### config.mk
export PLATFORM = asap7
export DESIGN_NAME = mem_arbiter
export DESIGN_NICKNAME = d
export VERILOG_FILES = /design/src/rtl/mem_arbiter.sv
export SDC_FILE = /design/constraint.sdc
export NUM_CORES = 1
export LEC_CHECK = 0
export BUFFER_PORTS_ARGS = -buffer_cell BUFx3_ASAP7_75t_R
export CORE_MARGIN = 1.2
export CORE_UTILIZATION = 31
export CORNER = BC
export CTS_CLUSTER_DIAMETER = 5
export DETAILED_ROUTE_END_ITERATION = 10
export PLACE_DENSITY_LB_ADDON = 0.15
export SYNTH_ARGS = -nofsm -noshare
export SYNTH_HDL_FRONTEND = slang
export SYNTH_SLANG_ARGS = --single-unit
export TNS_END_PERCENT = 50
### constraint.sdc
# times in ps, capacitances in fF
create_clock -name CLK -period 185 [get_ports CLK]
set_input_delay 37 -clock CLK [delete_from_list [all_inputs] [get_ports CLK]]
set_output_delay 37 -clock CLK [all_outputs]
set_load 1 [all_outputs]
### src/rtl/mem_arbiter.sv
// Single RAM port shared by icache and dcache: dcache priority, starvation counter guarantees icache service.
// Optional watchdog abort of a stuck grant is compiled in with MEM_ARB_TIMEOUT_EN.
module mem_arbiter #(
  parameter int unsigned STARVE_MAX = 4,
  parameter int unsigned TIMEOUT    = 255
) (
  input  logic        CLK,
  input  logic        nRST,
  input  logic        iREN,
  input  logic [31:0] iaddr,
  output logic        iwait,
  output logic [31:0] iload,
  input  logic        dREN,
  input  logic        dWEN,
  input  logic [31:0] daddr,
  input  logic [31:0] dstore,
  output logic        dwait,
  output logic [31:0] dload,
  output logic        ramREN,
  output logic        ramWEN,
  output logic [31:0] ramaddr,
  output logic [31:0] ramstore,
  input  logic [31:0] ramload,
  input  logic [1:0]  ramstate,
  output logic        arb_timeout
);

  typedef enum logic [1:0] {IDLE, DGRANT, IGRANT} state_t;

  localparam logic [1:0] RAM_ACCESS = 2'd2;
  localparam logic [1:0] RAM_ERROR  = 2'd3;

  state_t     state;
  logic [3:0] starve_cnt;
  logic       dreq, dgo, access, error, granted_req, done, expire;

  assign dreq        = dREN | dWEN;
  assign dgo         = dreq && !(iREN && starve_cnt == 4'(STARVE_MAX));
  assign access      = (ramstate == RAM_ACCESS);
  assign error       = (ramstate == RAM_ERROR);
  // Request still held by the current grant holder; a drop aborts the grant.
  assign granted_req = (state == DGRANT && dreq) || (state == IGRANT && iREN);
  assign done        = granted_req && access;

`ifdef MEM_ARB_TIMEOUT_EN
  logic [7:0] timer;
  assign expire = granted_req && !access && !error && (timer == 8'(TIMEOUT));
`else
  assign expire = 1'b0;
`endif

  assign arb_timeout = expire;

  always_comb begin
    ramREN   = 1'b0;
    ramWEN   = 1'b0;
    ramaddr  = '0;
    ramstore = '0;
    iwait    = 1'b1;
    dwait    = 1'b1;
    iload    = '0;
    dload    = '0;
    case (state)
      DGRANT: begin
        ramaddr  = daddr;
        ramstore = dstore;
        ramWEN   = dWEN;
        ramREN   = dREN & ~dWEN;
        dwait    = ~(dreq && access);
        dload    = ramload;
      end
      IGRANT: begin
        ramaddr = iaddr;
        ramREN  = iREN;
        iwait   = ~(iREN && access);
        iload   = ramload;
      end
      default: ;
    endcase
  end

  always_ff @(posedge CLK or negedge nRST) begin
    if (!nRST) begin
      state      <= IDLE;
      starve_cnt <= '0;
`ifdef MEM_ARB_TIMEOUT_EN
      timer      <= '0;
`endif
    end else begin
      case (state)
        IDLE: begin
          if (dgo)
            state <= DGRANT;
          else if (iREN)
            state <= IGRANT;
        end
        DGRANT, IGRANT: begin
          if (!granted_req || access || error || expire)
            state <= IDLE;
        end
        default: state <= IDLE;
      endcase

      // A watchdog abort of a dcache grant counts against the icache like a completion.
      if (!iREN)
        starve_cnt <= '0;
      else if (state == DGRANT && (done || expire)) begin
        if (starve_cnt < 4'(STARVE_MAX))
          starve_cnt <= starve_cnt + 4'd1;
      end else if (state == IGRANT && done)
        starve_cnt <= '0;

`ifdef MEM_ARB_TIMEOUT_EN
      if (state == IDLE)
        timer <= '0;
      else if (!access)
        timer <= timer + 8'd1;
`endif
    end
  end

endmodule

==> results of run 1 <==
[worst paths after layout]
check | end | depth (start not counted) | startpoint | slack [ps]
min | starve_cnt[0] | 1 | nRST | 3
max | ramstore[13] | 4 | state[1] | -18
min reg2reg | starve_cnt[2] | 2 | starve_cnt[2] | 61
min in group CLK | state[0] | 3 | ramstate[1] | 30
max reg2reg | starve_cnt[0] | 6 | state[0] | -2
max in group asynchronous | state[1] | 1 | nRST | 170
[area by class of cell]
type                       instances  area, um^2
timing repair buffer             295       27.82
multi-input combinational        159       16.34
fill                             361       14.62
sequential                         6       2.274
tap                               58       1.691
inverter                          11      0.5686
tie                                7      0.3062
clock buffer                       3      0.2187
[kinds of logic (layout without fill, tap and decap cells)]
family,after synthesis,in the layout,synth area share [%]
other,2,7,0.4161
and+or+nand+nor,116,117,50.07
buffers and inverters,40,309,13.04
AOI/OAI and AO/OA,42,42,25.66
DFF,6,6,10.82
[cells in the final DEF, fill, tap and decap left out, drive strengths merged]
cell type	count
NOR2	2
BUF	298
NAND2	4
OA211	4
AND5	3
OR3	1
AO221	2
INV	11
AND2	4
AND3	99
AO22	32
OA21	1
DFFASRHQN	6
AND4	2
AO32	2
TIEHI	6
OR2	2
AO21	1
TIELO	1
[stage by stage]
step           hold slack, ps  std cells  setup TNS (ps)
6_report                3.281        539           -1674
5_1_grt                 1.984        539           -2277
4_1_cts                 3.393        530           -1375
3_5_place_dp            34.40        516          -2.670
3_3_place_gp            35.01        516               0
2_1_floorplan           20.10        211               0
[report_power, final]
part | switching (uW) | internal (uW)
registers | 3.14 | 33.4
logic | 191 | 328
clock network | 17.0 | 21.5
total | 211 | 383
[critical path: stages, from the launching register on]
cell	delay, ps
DFFASRHQNx1	50
BUFx10	26
BUFx12f	20
AND3x1	19
BUFx3	13
[metal layers]
layer / wire length, um / up-vias / part of all wire (%) / global-route usage (%)
M2: 373 / 1655 / 29 / 23.36
M4: 278 / 110 / 21 / 10.29
M7: 0 / - / 0 / 0
M5: 124 / 0 / 9.5 / 7.323
M6: 0 / 0 / 0 / 0
M3: 528 / 407 / 40 / 21.62
M1: - / 1319 / - / -
[repair_timing]
| action | CTS | global route |
|---|---|---|
| pin swaps | 8 | 39 |
| endpoints found under the hold margin | 0 | 0 |
| endpoints found under the setup margin | 132 | 133 |
| setup buffers | 7 | 5 |
| resized for setup | 33 | 17 |
| gates cloned | 4 | 4 |
[registers in the layout (all words and copies together) (netlist names)]
signal and cells:
starve_cnt 4, state 2
==> flow_summary.ini, run 1 <==
[outcome]
outcome = complete, but fails checks
violations = negative setup slack

[sta]
layout_setup_ws_ps = -18.16
finalClockSkew_ps = 1.151
drv_slew = 0
tightestPinTransition_ps = 41.22
setup_viol = 133
grt_setup_unrepaired = true
finalCritPeriodShare_pct = 109.8
hold_viol = 0
period_minus_slack_ps = 203.2
slew_headroom_pct = 87.12
fmax_mhz = 4922

[placement]
placed_cell_area_um2 = 45.07
routabilityCongestion = 0.6071
pre_cts_slack_ps = -1.764
port_buffers = 266
dp_hpwl_um = 1049

[synthesis]
synth_area_leaders = AND3x1 (41%), AO22x1 (20%), DFFASRHQNx1 (11%), BUFx2 (9.7%), OA211x2 (2.2%)
yosysWarnings = 1
yosys_register_bits = 6
yosys.cell_count.top_type = AND3x1
syn_area_um2 = 21.02
netlist_instances = 206
yosys.area.top_type_share_pct = 41.19
async_flop_share_pct = 100.0
synth_flop_cell = DFFASRHQNx1
netlist_top_cells_count = AND3x1 (99), AO22x1 (32), BUFx2 (28), INVx1 (9), DFFASRHQNx1 (6)
netlist.top_cell.by_area = AND3x1
synth_seq_area_share_pct = 10.82
synth_cell_types = 25
syn_avg_cell_area_um2 = 0.1021

[clock_network]
cts.clk_slew.worst_paths_ps = 9
clk_latency_ps = 26
clockRootBuffer = BUFx2
clk_path_buf_depth = 2
cts_buffers = 3
cts_tree = built
cts_hold_buffers = 0
cts_sinks = 6
htreeDepth = 1

[routing]
postRouteAntennaNets = 0
routedWlPerCell_um = 2.421
via_count = 3491
vias_per_cell = 6.477
first_pass_iters = 4
drc = 0
wl_um = 1305
drtIter0Drc = 140

[pwr]
p_leak_uw = 0.03620
powerDensity_nw_per_um2 = 12060
power.total_uw = 593.8
ir_drop_mv = 2.927

[die]
io_pins = 268
fp.dieArea_um2 = 113.1
design.core.area_um2 = 63.85
die_y_um = 10.64
rows = 29
initial_utilization_pct = 32.93
die_w_um = 10.64

[critical_path]
cp-end-kind = primary output
worstPathRequired_ps = 148
crit_type = reg -> out
arrival_ps = 166
crit_fanout = 34
startpoint_type = flip-flop

[global_route]
grt_max_degree = 36
grt_pass1_wl_um = 1796
grt_pass1_vias = 3185
track_usage_pct = 12.58
grt.overflow.total = 0

[layout]
n_antenna_cell = 0
drive_gt1_share_pct = 67.15
final_core_util_pct = 77.10
postLayoutCellArea_um2 = 49.22
synthToLayoutAreaGrowth_pct = 134.1
nets = 618

[run]
drv_cap = 0

[worst_hold_path]
holdCritPathClass = in -> async
(Power assumes the default switching activity.)
==> run 2: changes to the inputs <==
--- a/config.mk
+++ b/config.mk
@@ -5,9 +5,10 @@
 export SDC_FILE = /design/constraint.sdc
 export NUM_CORES = 1
 export LEC_CHECK = 0
+export ABC_AREA = 1
 export BUFFER_PORTS_ARGS = -buffer_cell BUFx3_ASAP7_75t_R
 export CORE_MARGIN = 1.2
-export CORE_UTILIZATION = 31
+export CORE_UTILIZATION = 32
 export CORNER = BC
 export CTS_CLUSTER_DIAMETER = 5
 export DETAILED_ROUTE_END_ITERATION = 10
==> flow_summary.ini, run 2 <==
[synthesis]
synth_comb_area_leader = simple AND/OR/NAND/NOR gates
synth_adder_area_share_pct = 0
yosys.area.top_type_share_pct = 39.04
yosys_register_bits = 6
synth_compound_area_share_pct = 23.81
synth-simple-area-share_pct = 53.09
synth_seq_area_share_pct = 10.15
syn_avg_cell_area_um2 = 0.1009
synthXorXnorAreaFrac_pct = 0.7157
synth_flop_cell = DFFASRHQNx1
yosysWarnings = 1
async_flop_share_pct = 100.0
syn_area_um2 = 22.41
yosys.cell_count.top_type = AND3x1
synth_area_leaders = AND3x1 (39%), AO22x1 (19%), DFFASRHQNx1 (10%), BUFx2 (9.1%), NOR2x1 (3.9%)
netlist_instances = 222
synth_cell_types = 22
netlist_top_cells_count = AND3x1 (100), AO22x1 (32), BUFx2 (28), INVx1 (12), NOR2x1 (10)
netlist.top_cell.by_area = AND3x1

[layout]
fill_cells = 416
final-seq-area_um2 = 2.274
n_antenna_cell = 0
nets = 618
largest_reg_flops = 4
drive_gt1_share_pct = 61.33
regMostFlops = starve_cnt
reg_top3 = starve_cnt: 4 flops, state: 2 flops
final_common_cell = BUFx3
multi_input_area_um2 = 17.39
final_core_util_pct = 70.82
final_cell_mix = BUFx3 (267), AND3x1 (100), AO22x1 (32)
synthToLayoutAreaGrowth_pct = 112.9

[routing]
routedWlPerCell_um = 2.285
postRouteAntennaNets = 0
first_pass_iters = 4
vias_per_cell = 6.407
drc = 0
via_count = 3466
wl_um = 1236
drtIter0Drc = 107

[clock_network]
htreeDepth = 1
cts_tree = built
clockRootBuffer = BUFx2
cts.clk_slew.worst_paths_ps = 9
clk_path_buf_depth = 2
cts_buffers = 3
cts_sinks = 6
clk_latency_ps = 26

[die]
rows = 30
die_y_um = 10.77
fp.dieArea_um2 = 116.0
io_pins = 268
initial_utilization_pct = 33.27
design.core.area_um2 = 67.36
die_w_um = 10.77

[sta]
grt_setup_unrepaired = true
tightestPinTransition_ps = 57.95
fmax_mhz = 4905
finalClockSkew_ps = 0.9428
drv_slew = 0
finalCritPeriodShare_pct = 110.2
setup_viol = 131
whs_ps = 3.592
fin_tns_setup_ps = -1693
layout_setup_ws_ps = -18.89
slew_headroom_pct = 81.89
period_minus_slack_ps = 203.9
hold_viol = 0

[critical_path]
crit_type = reg -> out
startpoint_type = flip-flop
crit_fanout = 31
cp-end-kind = primary output
worstPathRequired_ps = 148
crit_family = buffers and inverters
cpPeakStageDelay_ps = 52
crit_chain = INVx4, BUFx4f, AND3x1, BUFx3
cp.buffers_inverters = 3
crit_slowest_cell = DFFASRHQNx1
arrival_ps = 167

[placement]
routabilityCongestion = 0.6169
port_buffers = 266
dp_hpwl_um = 1081

[pwr]
p_leak_uw = 0.03367
powerDensity_nw_per_um2 = 32370
ir_drop_mv = 8.597

[global_route]
grt_max_degree = 48
track_usage_pct = 12.02
grt_pass1_vias = 3296
grt.overflow.total = 0
grt_pass1_wl_um = 1772

[run]
drv_cap = 0

[outcome]
outcome = complete, but fails checks
violations = negative setup slack

[worst_hold_path]
holdCritPathClass = in -> async
run 2: cell count changes after synthesis, sizes merged, moves of 3 or more:
cell | before | now
NOR2 | 2 | 12
AOI21 | 0 | 5
NAND2 | 4 | 9
OA211 | 4 | 0
AND5 | 3 | 0
OAI21 | 0 | 3
run 2: worst paths after layout:
| check | from | end | slack, ps | cells after the start |
|---|---|---|---|---|
| min in group CLK | starve_cnt[3] | starve_cnt[3] | 41 | 1 |
| worst max register to register | state[0] | starve_cnt[2] | 8 | 9 |
| max in group asynchronous | nRST | state[0] | 170 | 1 |
| worst max-delay path | state[0] | dload[12] | -19 | 4 |
| worst min register to register | starve_cnt[3] | starve_cnt[3] | 41 | 1 |
| worst min-delay path | nRST | starve_cnt[3] | 4 | 1 |
run 2: repair_timing:
item / in CTS / in global routing
hold buffers: 0 / 0
gates resized for setup: 8 / 1
setup buffers: 1 / 0
pin swaps: 0 / 1
endpoints found under the setup margin: 132 / 134
run 2: stage by stage:
step,cells,instance area [um^2],worst slack (ps),total power (uW)
CTS,541,47.65,-15.37,1549
floorplan,227,22.63,3.234,808.8
detailed placement,537,47.01,1.069,1480
global placement,537,47.01,3.844,1472
global route,541,47.71,-23.54,1605
finish,541,47.71,-18.89,1544
run 2: power by group:
part | leakage [uW] | internal (uW) | switching [uW]
Clock | 0.000130 | 21.5 | 17.2
Combinational | 0.0329 | 805 | 633
Sequential | 0.000648 | 54.9 | 12.2
run 2: metal layers:
| layer | share of wire (%) | track usage, % | wire, um | vias up |
|---|---|---|---|---|
| M6 | 0 | 0 | 0 | 0 |
| M2 | 29 | 22.56 | 357 | 1597 |
| M1 | - | - | - | 1315 |
| M3 | 41 | 22.70 | 510 | 375 |
| M5 | 13 | 7.101 | 164 | 0 |
| M7 | 0 | 0 | 0 | - |
| M4 | 17 | 6.881 | 204 | 179 |
run 2: logic make-up (layout without fill, tap and decap cells):
logic type / after synthesis / count (layout)
other: 2 / 7
AND/OR/NAND/NOR: 130 / 130
AO/OA/AOI/OAI: 42 / 42
XOR/XNOR: 1 / 1
flip-flops: 6 / 6
buffers and inverters: 41 / 295
run 2: layout make-up:
class | count | share of cell area, %
clock buffer | 3 | 0.4584
inverter | 13 | 1.314
multi-input combinational | 173 | 36.46
sequential | 6 | 4.768
tap | 60 | 3.667
tie | 7 | 0.6418
timing repair buffer | 279 | 52.69
==> run 3: changes to the inputs <==
--- a/config.mk
+++ b/config.mk
@@ -7,12 +7,12 @@
 export LEC_CHECK = 0
 export ABC_AREA = 1
 export BUFFER_PORTS_ARGS = -buffer_cell BUFx3_ASAP7_75t_R
-export CORE_MARGIN = 1.2
+export CORE_MARGIN = 1
 export CORE_UTILIZATION = 32
 export CORNER = BC
 export CTS_CLUSTER_DIAMETER = 5
 export DETAILED_ROUTE_END_ITERATION = 10
-export PLACE_DENSITY_LB_ADDON = 0.15
+export PLACE_DENSITY_LB_ADDON = 0.1
 export SYNTH_ARGS = -nofsm -noshare
 export SYNTH_HDL_FRONTEND = slang
 export SYNTH_SLANG_ARGS = --single-unit
==> flow_summary.ini, run 3 (same netlist as run 2, synthesis figures left out) <==
[outcome]
outcome = complete, but fails checks
violations = negative setup slack

[clock_network]
clk_path_buf_depth = 2
cts_tree = built
cts_sinks = 6
cts_buffers = 3
cts_hold_buffers = 0
clk_latency_ps = 27
cts.clk_slew.worst_paths_ps = 10
clockRootBuffer = BUFx2
htreeDepth = 1

[layout]
n_antenna_cell = 0
drive_gt1_share_pct = 64.36
regMostFlops = starve_cnt
final_cell_mix = BUFx3 (276), AND3x1 (99), AO22x1 (30)
synthToLayoutAreaGrowth_pct = 133.5
nets = 642
reg_top3 = starve_cnt: 4 flops, state: 2 flops
final_core_util_pct = 77.68
largest_reg_flops = 4
postLayoutCellArea_um2 = 52.33
final_common_cell = BUFx3

[placement]
placed_cell_area_um2 = 47.41
port_buffers = 266
dp_hpwl_um = 1003
pre_cts_slack_ps = -0.7323
routabilityCongestion = 0.6063

[run]
drv_cap = 0

[sta]
hold_viol = 0
finalClockSkew_ps = 1.176
grt_setup_unrepaired = true
setup_viol = 131
finalCritPeriodShare_pct = 109.2
drv_slew = 0
fmax_mhz = 4949
period_minus_slack_ps = 202.0
slew_headroom_pct = 85.07
tightestPinTransition_ps = 47.76
layout_setup_ws_ps = -17.04
fin_tns_setup_ps = -1509

[critical_path]
startpoint_type = flip-flop
worstPathRequired_ps = 148
crit_type = reg -> out
cp-end-kind = primary output
arrival_ps = 165
crit_fanout = 14

[die]
initial_utilization_pct = 33.27
die_y_um = 10.37
fp.dieArea_um2 = 107.5
io_pins = 268
design.core.area_um2 = 67.36
die_w_um = 10.37
rows = 30

[global_route]
grt.overflow.total = 0
grt_max_degree = 62
track_usage_pct = 13.08
grt_pass1_vias = 3312
grt_pass1_wl_um = 1800

[routing]
wl_um = 1281
wl_m4_um = 202
wl_m3_um = 534
drc = 0
first_pass_iters = 4
via_count = 3724
vias_per_cell = 6.591
postRouteAntennaNets = 0
routedWlPerCell_um = 2.267
drtIter0Drc = 82
m2_length_um = 378

[pwr]
powerDensity_nw_per_um2 = 36390
p_leak_uw = 0.03840
ir_drop_mv = 11.35
power.total_uw = 1904

[worst_hold_path]
holdCritPathClass = in -> async
[run 3: cell type report]
| type | instances | area (um^2) |
|---|---|---|
| clock buffers | 3 | 0.2187 |
| fillers | 373 | 15.03 |
| inverters | 13 | 0.7144 |
| multi-input cells | 173 | 17.66 |
| flip-flops and latches | 6 | 2.274 |
| well taps | 60 | 1.750 |
| tie cells | 7 | 0.3062 |
| repair buffers | 303 | 29.41 |
[run 3: power breakdown]
group	internal, uW	total, uW	leakage, uW	switching, uW
registers	54.9	67.4	0.000648	12.5
logic	1080	1800	0.0376	719
clock network	21.5	39.5	0.000130	17.9
[run 3: worst paths after layout]
path / from / endpoint / slack, ps / depth (start not counted)
max: state[0] / ramaddr[0] / -17 / 6
min: nRST / starve_cnt[0] / 3 / 1
max reg2reg: state[0] / starve_cnt[2] / -6 / 10
min reg2reg: starve_cnt[3] / starve_cnt[3] / 39 / 1
max in group asynchronous: nRST / starve_cnt[3] / 170 / 1
min in group CLK: starve_cnt[3] / starve_cnt[3] / 39 / 1
[run 3: routing by layer]
metal  part of all wire [%]  GRT usage [%]
M2                       30          25.66
M3                       42          23.12
M4                       16          6.396
M5                       13          9.671
M6                        0              0
M7                        0              0
[run 3: critical path: stages (launching register included)]
cell         delay, ps
DFFASRHQNx1         50
INVx4               14
NAND2x2             13
INVx3                8
BUFx6f              16
AO22x1              20
BUFx3               14
[run 3: what timing repair did]
action                                  4_1_cts  5_1_grt
pin swaps                                    62       47
gates resized for setup                      29       11
gates cloned                                  7        7
endpoints found under the setup margin      131      136
setup buffers                                 7        4
[run 3: per-stage QoR]
step	cells	hold slack, ps
after global routing	565	2.340
after global placement	537	35.28
after detailed placement	537	35.44
final	565	3.433
after CTS	554	3.499
after floorplan	227	20.10
